===== src/rtl/imem_loader.sv =====
// Boot loader: parses a length-prefixed little-endian byte stream
// and writes 32-bit words into the instruction memory.
module imem_loader #(
  parameter int          MEM_WORDS = 4096,
  parameter logic [31:0] BASE_ADDR = 32'h0000_0000
) (
  input  logic        clk,
  input  logic        rst,
  input  logic        Start,
  input  logic [7:0]  RxData,
  input  logic        RxValid,
  output logic        RxReady,
  output logic        WriteEnable,
  output logic [31:0] WriteAddress,
  output logic [31:0] WriteData,
  output logic        CpuHold,
  output logic        Done,
  output logic        Error
);

  localparam int          IW   = $clog2(MEM_WORDS) + 1;
  localparam logic [31:0] MAXW = 32'(MEM_WORDS);
  localparam logic [IW-1:0] ONE = IW'(1);

  typedef enum logic [2:0] {
    S_IDLE, S_COUNT, S_CHECK, S_DATA,
    S_WRITE, S_DONE, S_ERROR
  } state_t;

  state_t        state, next;
  logic [1:0]    byte_cnt;
  logic [IW-1:0] index;
  logic [31:0]   count;
  logic [23:0]   acc;
  logic          xfer;
  logic          start_go;
  logic          last_byte;
  logic [31:0]   index32;

  assign RxReady   = (state == S_COUNT) || (state == S_DATA);
  assign xfer      = RxValid && RxReady;
  assign last_byte = (byte_cnt == 2'd3);
  assign index32   = {{(32-IW){1'b0}}, index};

  always_comb begin
    next        = state;
    WriteEnable = 1'b0;
    CpuHold     = 1'b0;
    Done        = 1'b0;
    Error       = 1'b0;
    start_go    = 1'b0;
    case (state)
      S_IDLE: begin
        start_go = Start;
        if (Start) next = S_COUNT;
      end
      S_COUNT: begin
        CpuHold = 1'b1;
        if (xfer && last_byte) next = S_CHECK;
      end
      S_CHECK: begin
        CpuHold = 1'b1;
        if (count > MAXW)        next = S_ERROR;
        else if (count == 32'd0) next = S_DONE;
        else                     next = S_DATA;
      end
      S_DATA: begin
        CpuHold = 1'b1;
        if (xfer && last_byte) next = S_WRITE;
      end
      S_WRITE: begin
        CpuHold     = 1'b1;
        WriteEnable = 1'b1;
        // index has not advanced yet, so compare against index+1
        if (index32 + 32'd1 == count) next = S_DONE;
        else                          next = S_DATA;
      end
      S_DONE: begin
        Done     = 1'b1;
        start_go = Start;
        if (Start) next = S_COUNT;
      end
      S_ERROR: begin
        Error    = 1'b1;
        start_go = Start;
        if (Start) next = S_COUNT;
      end
      default: next = S_IDLE;
    endcase
  end

  always_ff @(posedge clk or posedge rst) begin
    if (rst) begin
      state        <= S_IDLE;
      byte_cnt     <= 2'd0;
      index        <= '0;
      count        <= 32'd0;
      acc          <= 24'd0;
      WriteAddress <= BASE_ADDR;
      WriteData    <= 32'd0;
    end else begin
      state <= next;
      if (start_go) begin
        byte_cnt <= 2'd0;
        index    <= '0;
        count    <= 32'd0;
      end
      if (xfer) begin
        byte_cnt <= byte_cnt + 2'd1;
        if (state == S_COUNT) begin
          count <= {RxData, count[31:8]};
        end else begin
          acc <= {RxData, acc[23:8]};
          if (last_byte) begin
            WriteData    <= {RxData, acc};
            WriteAddress <= BASE_ADDR + (index32 << 2);
          end
        end
      end
      if (state == S_WRITE) index <= index + ONE;
    end
  end

endmodule


===== config.mk =====
export PLATFORM = ihp-sg13g2
export DESIGN_NAME = imem_loader
export DESIGN_NICKNAME = d
export VERILOG_FILES = /design/src/rtl/imem_loader.sv
export SDC_FILE = /design/constraint.sdc
export NUM_CORES = 1
export LEC_CHECK = 0
export ABC_CLOCK_PERIOD_IN_PS = 8039
export BUFFER_PORTS_ARGS = -buffer_cell sg13g2_buf_2
export CAP_MARGIN = 30
export CORE_MARGIN = 25
export CORE_UTILIZATION = 50
export DETAILED_ROUTE_END_ITERATION = 16
export PLACE_DENSITY = 0.81
export SKIP_LAST_GASP = 1
export SYNTH_ARGS = -nofsm -noshare
export SYNTH_HDL_FRONTEND = slang
export SYNTH_SLANG_ARGS = --single-unit

===== constraint.sdc =====
create_clock -name clk -period 8.04 [get_ports clk]
set_clock_uncertainty 0.1 [all_clocks]
set_input_delay 0.804 -clock clk [delete_from_list [all_inputs] [get_ports clk]]
set_output_delay 0.804 -clock clk [all_outputs]
set_load 0.02 [all_outputs]

==> results of run 1 <==
-- cell type report --
cell class,instances,area (um2)
Tie cell,19,138
Sequential cell,119,5830
Inverter,12,65.3
Timing Repair Buffer,115,945
Clock buffer,49,1500
Clock inverter,9,49.0
Multi-Input combinational cell,332,3780
Fill cell,929,7770
-- where the power goes --
part | internal, mW | switching [mW]
Sequential | 1.09 | 0.107
Clock | 0.592 | 0.232
Combinational | 0.219 | 0.257
-- sequential cells by signal, indices dropped and copies added (netlist names) --
name and cells:
count 32, acc 24, byte_cnt 2, WriteData 32
index 13, WriteAddress 13, state 3
-- cells by family after synthesis --
group / after synthesis / share of synthesized area
xor gates and xnor gates: 10 / 0.0140
AOI/OAI and AO/OA: 84 / 0.0771
DFF: 119 / 0.561
and+or+nand+nor: 163 / 0.141
muxes: 75 / 0.131
buffers and inverters: 79 / 0.0756
other: 1 / 0.000698
-- worst paths after layout --
check                      startpoint       endpoint  slack (ns)  depth (start not counted)
min in group asynchronous         rst        acc[20]        0.70                          2
setup reg to reg             state[0]  WriteData[16]        5.93                          8
hold reg to reg             count[30]      count[22]        0.20                          2
setup / recovery             state[2]    WriteEnable        5.81                          3
max in group asynchronous         rst       count[2]        6.22                          6
hold / removal              count[30]      count[22]        0.20                          2
-- metrics by stage --
stage               hold slack, ns  instances  setup WS [ns]   util  cell area [um2]
CTS                          0.202        655           5.79  0.613            12300
detailed placement           0.197        597           5.68  0.536            10800
finish                       0.205        655           5.81  0.613            12300
global placement             0.190        597           5.75  0.536            10800
floorplan                    0.172        549           4.89      -            10500
global route                 0.219        655           5.67  0.613            12300
-- worst max-delay path: stages (launching register included) --
cell and delay, ns:
dfrbpq_1 0.26, nand3b_1 0.38, inv_1 0.18, buf_2 0.15
-- cell usage after synthesis (9+ instances only) --
cell type    n
a21oi_1     14
buf_1       44
buf_2       13
dfrbpq_1   119
inv_1       12
mux2_1      75
nand2_1     67
nand2b_1     9
nand3_1     11
nand4_1      9
nor2_1      16
nor3_1      11
nor4_1      10
o21ai_1     58
-- routing by layer --
layer | part of all wire | wire length, um | vias up
Metal2 | 0.54 | 10900 | 2032
Metal4 | 0.045 | 910 | 0
Metal5 | 0 | 0 | -
Metal3 | 0.41 | 8310 | 171
Metal1 | - | - | 2130
==> run metrics, run 1 <==
outcome=complete, but fails checks; violated checks=max-fanout violations; initial detailed-routing violation count=roughly 310; busiest grt layer=Metal2; minimum clock period=2.23 ns; HPWL Detailed=between 10000 and 15000 um; worst slew pin tran=approximately 0.4 ns; clk buf depth=3; crit share post-route=0.277; pins over their fanout limit=1; post-synthesis cell type count=34; worst vdd rail ir drop=~2000 uV; Metal3 Resource Use GR=0.105; die footprint=between 30000 and 40000 um2; #FFs+latches synth=119; drt total wl=20200 um; Rows=37; Reg clk slew, reported paths=roughly 0.020 ns; DR vias/cell=approximately 6.6; CORE AREA=about 20000 um2; CP Max Fanout=8; Worst Path Arrival=~1.3 ns; ANT cells=0; CP startpoint kind=flop; FMAX=between 400 and 500 MHz; Mapped Area=about 10000 um2; gr ovfl total=0; Power Density=about 200 nW/um2; Syn-to-layout area delta=18.4%; Metal4 Resource Use GR=0.00155; commonest non-fill, non-tap cell in the layout=dfrbpq_1; syn avg cell area=slightly below 20 um2; Total GRT Usage=0.0725; WS Path Type=reg2out; Final ANT Viol Nets=0; setup TNS=0 ns; sequential fraction of the synthesis area=0.561; CTS tree=built; first-pass detailed-route iteration total=4; total CTS buffers=between 40 and 50; via count=between 4k and 5k; Top Ports=slightly above 80; # H-tree levels=5; max_cap viols=0; Final Setup Violations=0; dominant cells by area after synthesis=dfrbpq_1 (56%), mux2_1 (13%), o21ai_1 (5.1%); Initial Utilization=0.518; Hold Path Class=reg2reg; clock insertion delay at the later pin of the skew report=~0.36 ns; final hold violations=0; nets@finish=660; commonest non-fill, non-tap cells in the layout=dfrbpq_1 (119), mux2_1 (75), nand2_1 (67); worst path required time=between 7 and 8 ns; DRC errors left=0; vias in the first global route=approximately 4.3k; fin. max-slew vios=0; Max-slew headroom=0.845; Post-CTS Setup Inserts=0; share of cells above drive strength 1=0.174; Port Buffers=between 60 and 70; ys flop type=dfrbpq_1; cell taking the most area after synthesis=dfrbpq_1; Yosys top cell area share=0.561; CTS Hold Buffers Added=0; total power=between 2 and 2.5 mW; clock root buffer=buf_8; antenna violations before repair=0; RSZ-0062 raised after global routing=false; Leak Pwr=586 nW; grt Metal2 use=0.193; Syn. warnings=1; n_taps=0; GPL Wtd Cong=between 0.5 and 0.6; crit path capture type=output port; wire per inst=a little over 30 um; Resize count post-CTS=0; Chip Height=approximately 190 um; largest net degree at the start of global routing=17; global-route wire length before repair=31200 um; # clock sinks=roughly 120; Mapped Cells=~530; DIE WIDTH=194 um
(Power assumes the default switching activity.)
==> run 2, diff against run 1 <==
--- a/config.mk
+++ b/config.mk
@@ -5,7 +5,7 @@
 export SDC_FILE = /design/constraint.sdc
 export NUM_CORES = 1
 export LEC_CHECK = 0
-export ABC_CLOCK_PERIOD_IN_PS = 8039
+export ABC_CLOCK_PERIOD_IN_PS = 2200
 export BUFFER_PORTS_ARGS = -buffer_cell sg13g2_buf_2
 export CAP_MARGIN = 30
 export CORE_MARGIN = 25
==> constraint.sdc (replaced) <==
create_clock -name clk -period 2.2 [get_ports clk]
set_clock_uncertainty 0.1 [all_clocks]
set_input_delay 0.22 -clock clk [delete_from_list [all_inputs] [get_ports clk]]
set_output_delay 0.22 -clock clk [all_outputs]
set_load 0.02 [all_outputs]
==> run 2 against run 1 <==
Effect of this change: the flow still finishes with violations (max-fanout violations); clock power rose to 3.7 times the previous value; non-clock buffer count increased by 15; sequential power rose to 3.6 times the previous value; power rose to 3.7 times the previous value; wire length shrank 0.26%; global-route usage is essentially flat; core utilization up 1.1 points; first-iteration DRC count up 3.2%; critical path depth is 4 higher; critical path type is now reg2reg; critical endpoint is now state[1]; highest routed layer unchanged.
==> run metrics, run 2 (synthesis results as in run 1) <==
violated checks=max-fanout violations; crit path capture type=flop; Port Buffers=between 60 and 70; Total GRT Usage=0.0728; Gate power share=0.194; Worst R2R Start=index[3]; outcome=complete, but fails checks; initial detailed-routing violation count=between 300 and 400; family with the most delay on the worst path=simple AND/OR/NAND/NOR gates; flop2flop setup slack=slightly below 0.4 ns; minimum clock period=about 1.8 ns; antenna violations before repair=0; Worst Path Arrival=1.95 ns; worst slack, placed=~0.45 ns; Cell Area, Placed=~11000 um2; Psw=2.19 mW; cell mode on critical path=nand4_1; Placed Cells=between 600 and 700; crit path max-delay cell type=nand4_1; R2R depth=7; RSZ-0062 raised after global routing=false; clk buf depth=3; commonest non-fill, non-tap cell in the layout=dfrbpq_1; crit path launch=index[3]; Buf+Inv Stages, Crit Path=1; Clock Power Share=0.330; CP startpoint kind=flop; final hold violations=0; Internal=between 6 and 7 mW; first-pass detailed-route iteration total=5; Final Setup Violations=0; ANT cells=0; CP Max Fanout=8; GPL Wtd Cong=around 0.52; worst slew pin tran=~0.36 ns; Power Density=729 nW/um2; share of cells above drive strength 1=0.176; drt total wl=20100 um; Post-Layout Cell Count=670; DIE WIDTH=approximately 190 um; fin worst setup slack=around 0.39 ns; FMAX=about 550 MHz; wire per inst=about 30 um; pins over their fanout limit=1; Chip Height=about 200 um; nets@finish=675; Resize count post-CTS=0; via count=~4.4k; clock insertion delay at the later pin of the skew report=~0.36 ns; HPWL Detailed=around 14000 um; total CTS buffers=49; gr ovfl total=0; # H-tree levels=5; final instance area=~13000 um2; Reg clk slew, reported paths=roughly 0.020 ns; vias in the first global route=approximately 4.4k; worst path required time=between 2 and 2.5 ns; fin. max-slew vios=0; WS Path Type=reg2reg; Cell Chain, Critical Path=buf_1, nand4_1, nor4_2, nand4_1, nand4_1, nand4_1, a21o_1; Leak Pwr=around 580 nW; n_taps=0; DR vias/cell=~6.6; Syn-to-layout area delta=20.5%; largest net degree at the start of global routing=17; critical path's largest stage delay=approximately 0.36 ns; worst vdd rail ir drop=about 5300 uV; stages on the worst setup path=7; Max-slew headroom=0.857; CORE AREA=~20000 um2; Top Ports=slightly above 80; Initial Utilization=0.518; DRC errors left=0; crit share post-route=0.822; CTS tree=built; # clock sinks=~120; global-route wire length before repair=around 31000 um; Final ANT Viol Nets=0; sw frac=0.240; sequential share of power=0.475; die footprint=around 38000 um2; Rows=37; Hold Path Class=in2async; Regs by FF count=WriteData: 32 flops, count: 32 flops, acc: 24 flops; clock root buffer=buf_8; setup TNS=0 ns; commonest non-fill, non-tap cells in the layout=dfrbpq_1 (119), mux2_1 (75), nand2_1 (67); max_cap viols=0
==> run 2: cell types whose count changed in the layout (fill, tap and decap cells not counted) <==
cell,delta
buf_8,+1
inv_2,+1
buf_2,+2
inv_1,-1
dlygate4sd3_1,+10
buf_1,+2
==> run 2: through the flow <==
| step | hold WS [ns] | utilization | power (mW) |
|---|---|---|---|
| CTS | 0.166 | 0.624 | 9.15 |
| global placement | 0.187 | 0.539 | 6.00 |
| detailed placement | 0.191 | 0.539 | 6.08 |
| finish | 0.177 | 0.624 | 9.14 |
| floorplan | 0.172 | - | 5.53 |
| global route | 0.192 | 0.624 | 9.49 |
==> run 2: layout make-up <==
cell class                      count  area (um2)
Clock buffer                       49        1500
Clock inverter                      9        49.0
Fill cell                         910        7540
Inverter                           12        67.1
Multi-Input combinational cell    332        3780
Sequential cell                   119        5830
Tie cell                           19         138
Timing Repair Buffer              130        1160
==> run 2: per-layer routing <==
layer	vias to the layer above	track usage	wire, um
Metal5	-	0	0
Metal4	0	0.000120	864
Metal3	173	0.109	8490
Metal2	2062	0.191	10800
Metal1	2165	-	-
==> run 2: worst reg2reg max path, delay by kind of cell, from the launching register on <==
family / cells / stage delay [ns]
compound gates: 1 / 0.14
simple gates: 5 / 1.09
flops: 1 / 0.19
buf+inv: 1 / 0.17
==> run 2: power groups by stage <==
stage,logic [mW],clock network (mW),registers (mW)
6_report,1.77,3.02,4.34
2_1_floorplan,1.18,0,4.35
5_1_grt,1.94,3.14,4.41
3_3_place_gp,1.67,0,4.32
3_5_place_dp,1.73,0,4.34
4_1_cts,1.78,3.03,4.34
==> run 2: repair_timing <==
action / 4_1_cts / 5_1_grt
endpoints found under the hold margin: 26 / 0
setup buffers: 0 / 0
hold buffers: 10 / 0
==> run 2: worst paths after layout <==
| kind | endpoint |
|---|---|
| max | state[1] |
| min | byte_cnt[1] |
| max reg2reg | state[1] |
| min reg2reg | count[13] |
| max in group asynchronous | WriteData[23] |
| min in group clk | count[13] |
==> run 3, diff against run 2 <==
--- a/config.mk
+++ b/config.mk
@@ -5,13 +5,13 @@
 export SDC_FILE = /design/constraint.sdc
 export NUM_CORES = 1
 export LEC_CHECK = 0
-export ABC_CLOCK_PERIOD_IN_PS = 2200
+export ABC_CLOCK_PERIOD_IN_PS = 1500
 export BUFFER_PORTS_ARGS = -buffer_cell sg13g2_buf_2
 export CAP_MARGIN = 30
 export CORE_MARGIN = 25
 export CORE_UTILIZATION = 50
 export DETAILED_ROUTE_END_ITERATION = 16
-export PLACE_DENSITY = 0.81
+export PLACE_DENSITY = 0.83
 export SKIP_LAST_GASP = 1
 export SYNTH_ARGS = -nofsm -noshare
 export SYNTH_HDL_FRONTEND = slang
==> constraint.sdc (replaced) <==
create_clock -name clk -period 1.5 [get_ports clk]
set_clock_uncertainty 0.1 [all_clocks]
set_input_delay 0.15 -clock clk [delete_from_list [all_inputs] [get_ports clk]]
set_output_delay 0.15 -clock clk [all_outputs]
set_load 0.02 [all_outputs]
==> run 3 against run 2 <==
Effect of this change: the flow finishes with violations (max-fanout violations, negative setup slack); combinational power increased by 63%; flip-flop and latch count unchanged; worst hold slack lost 0.13 ns; non-clock buffer count is 47 higher; fmax is 20% higher; die area is the same; critical path type unchanged; core utilization rose by 2.8 points.
==> run metrics, run 3 (synthesis results as in run 1) <==
outcome=complete, but fails checks; violated checks=max-fanout violations, negative setup slack; fin. max-slew vios=0; Chip Height=a little under 200 um; crit path launch=index[7]; Final Setup Violations=1; R2R depth=6; crit share post-route=1.00; final hold violations=0; clk buf depth=3; Total GRT Usage=0.0817; crit path max-delay cell type=dfrbpq_1; DIE WIDTH=~190 um; # H-tree levels=5; final instance area=approximately 13000 um2; Worst Path Arrival=1.65 ns; total power=approximately 14 mW; ANT cells=0; antenna violations before repair=0; Gate power share=0.210; Regs by FF count=WriteData: 32 flops, count: 32 flops, acc: 24 flops; Syn-to-layout area delta=25.9%; Hold Path Class=in2async; clock root buffer=buf_8; worst path required time=between 1.5 and 2 ns; largest net degree at the start of global routing=17; CTS tree=built; DR vias/cell=approximately 6.7; clock insertion delay at the later pin of the skew report=roughly 0.37 ns; CP startpoint kind=flop; via count=roughly 4.8k; Worst R2R Start=index[7]; pins over their fanout limit=1; Port Buffers=slightly above 60; Top Ports=just over 80; family with the most delay on the worst path=simple AND/OR/NAND/NOR gates; Max-slew headroom=0.868; minimum clock period=roughly 1.5 ns; endpoint of the worst register-to-register path=state[1]; nets@finish=722; Clock Power Share=0.325; global-route wire length before repair=around 34000 um; Final ANT Viol Nets=0; wire per inst=32.6 um; Leak Pwr=555 nW; sw frac=0.248; Buf+Inv Stages, Crit Path=0; fin worst setup slack=-0.00636 ns; Worst Setup EP=state[1]; Cell Chain, Critical Path=and4_1, and4_1, mux2_1, a22oi_1, nand4_1, a21o_1; share of cells above drive strength 1=0.230; Psw=3.42 mW; flop2flop setup slack=-0.006 ns; Rows=37; GPL Wtd Cong=just under 0.5; cell mode on critical path=and4_1; total CTS buffers=just under 50; sequential share of power=0.465; WS Path Type=reg2reg; commonest non-fill, non-tap cells in the layout=dfrbpq_1 (110), buf_2 (83), mux2_1 (75); Reg clk slew, reported paths=0.03 ns; n_taps=0; max_cap viols=0; worst vdd rail ir drop=between 9000 and 10000 uV; FMAX=approximately 660 MHz; commonest non-fill, non-tap cell in the layout=dfrbpq_1; crit path capture type=flop; Power Density=about 1100 nW/um2; Initial Utilization=0.518; vias in the first global route=4681; RSZ-0062 raised after global routing=true; initial detailed-routing violation count=379; drt total wl=roughly 23000 um; worst slew pin tran=between 0.3 and 0.4 ns; CP Max Fanout=4; CORE AREA=about 20000 um2; # clock sinks=~120; HPWL Detailed=15300 um; DRC errors left=0; first-pass detailed-route iteration total=5; Internal=around 10 mW; Cell Area, Placed=11100 um2; stages on the worst setup path=6; die footprint=about 38000 um2; critical path's largest stage delay=between 0.2 and 0.25 ns; gr ovfl total=0
run 3: worst reg2reg max path, stage by stage, from the launching register on:
cell and delay [ns]:
dfrbpq_1 0.22, and4_1 0.19, and4_1 0.19, mux2_1 0.20, a22oi_1 0.14, nand4_1 0.20, a21o_1 0.15
run 3: stage by stage:
stage / setup WS, ns / hold slack (ns) / setup TNS, ns / instances / utilization
CTS: 0.00136 / 0.0385 / 0 / 708 / 0.644
floorplan: 0.000208 / 0.146 / 0 / 549 / -
detailed placement: -0.148 / 0.201 / -0.592 / 634 / 0.555
global route: -0.0734 / 0.0357 / -0.161 / 717 / 0.652
finish: -0.00636 / 0.0501 / -0.00636 / 717 / 0.652
global placement: 0.0803 / 0.188 / 0 / 632 / 0.554
run 3: worst min path at each step:
stage | from | to | slack [ns] | depth (start not counted)
finish | rst | WriteData[21] | 0.05 | 3
global route | rst | WriteData[21] | 0.04 | 3
CTS | rst | WriteData[21] | 0.04 | 3
detailed placement | count[30] | count[22] | 0.20 | 2
global placement | count[26] | count[18] | 0.19 | 2
floorplan | RxData[0] | count[24] | 0.15 | 2
run 3: layout make-up:
class	count	area (um2)
Multi-Input combinational cell	332	3840
Sequential cell	119	5850
Fill cell	878	6980
Clock inverter	9	49.0
Inverter	12	72.6
Tie cell	19	138
Timing Repair Buffer	177	1640
Clock buffer	49	1500
run 3: power groups by stage:
| stage | Sequential (mW) | Combinational, mW | Clock [mW] |
|---|---|---|---|
| after floorplan | 6.38 | 1.73 | 0 |
| final | 6.40 | 2.89 | 4.47 |
| after global placement | 6.33 | 2.57 | 0 |
| after global routing | 6.49 | 3.14 | 4.65 |
| after detailed placement | 6.37 | 2.69 | 0 |
| after CTS | 6.37 | 2.81 | 4.45 |
run 3: routing by layer:
metal / vias up / track usage / wire (um)
Metal3: 278 / 0.112 / 8970
Metal5: - / 0 / 110
Metal1: 2269 / - / -
Metal4: 14 / 0.00825 / 1860
Metal2: 2245 / 0.219 / 12400
run 3: what timing repair did:
| action | in CTS | in global routing |
|---|---|---|
| pin swaps | 5 | 13 |
| endpoints found under the hold margin | 28 | 0 |
| gates resized for setup | 7 | 25 |
| hold buffers | 10 | 0 |
| setup buffers | 6 | 9 |
| setup endpoints to repair | 11 | 37 |
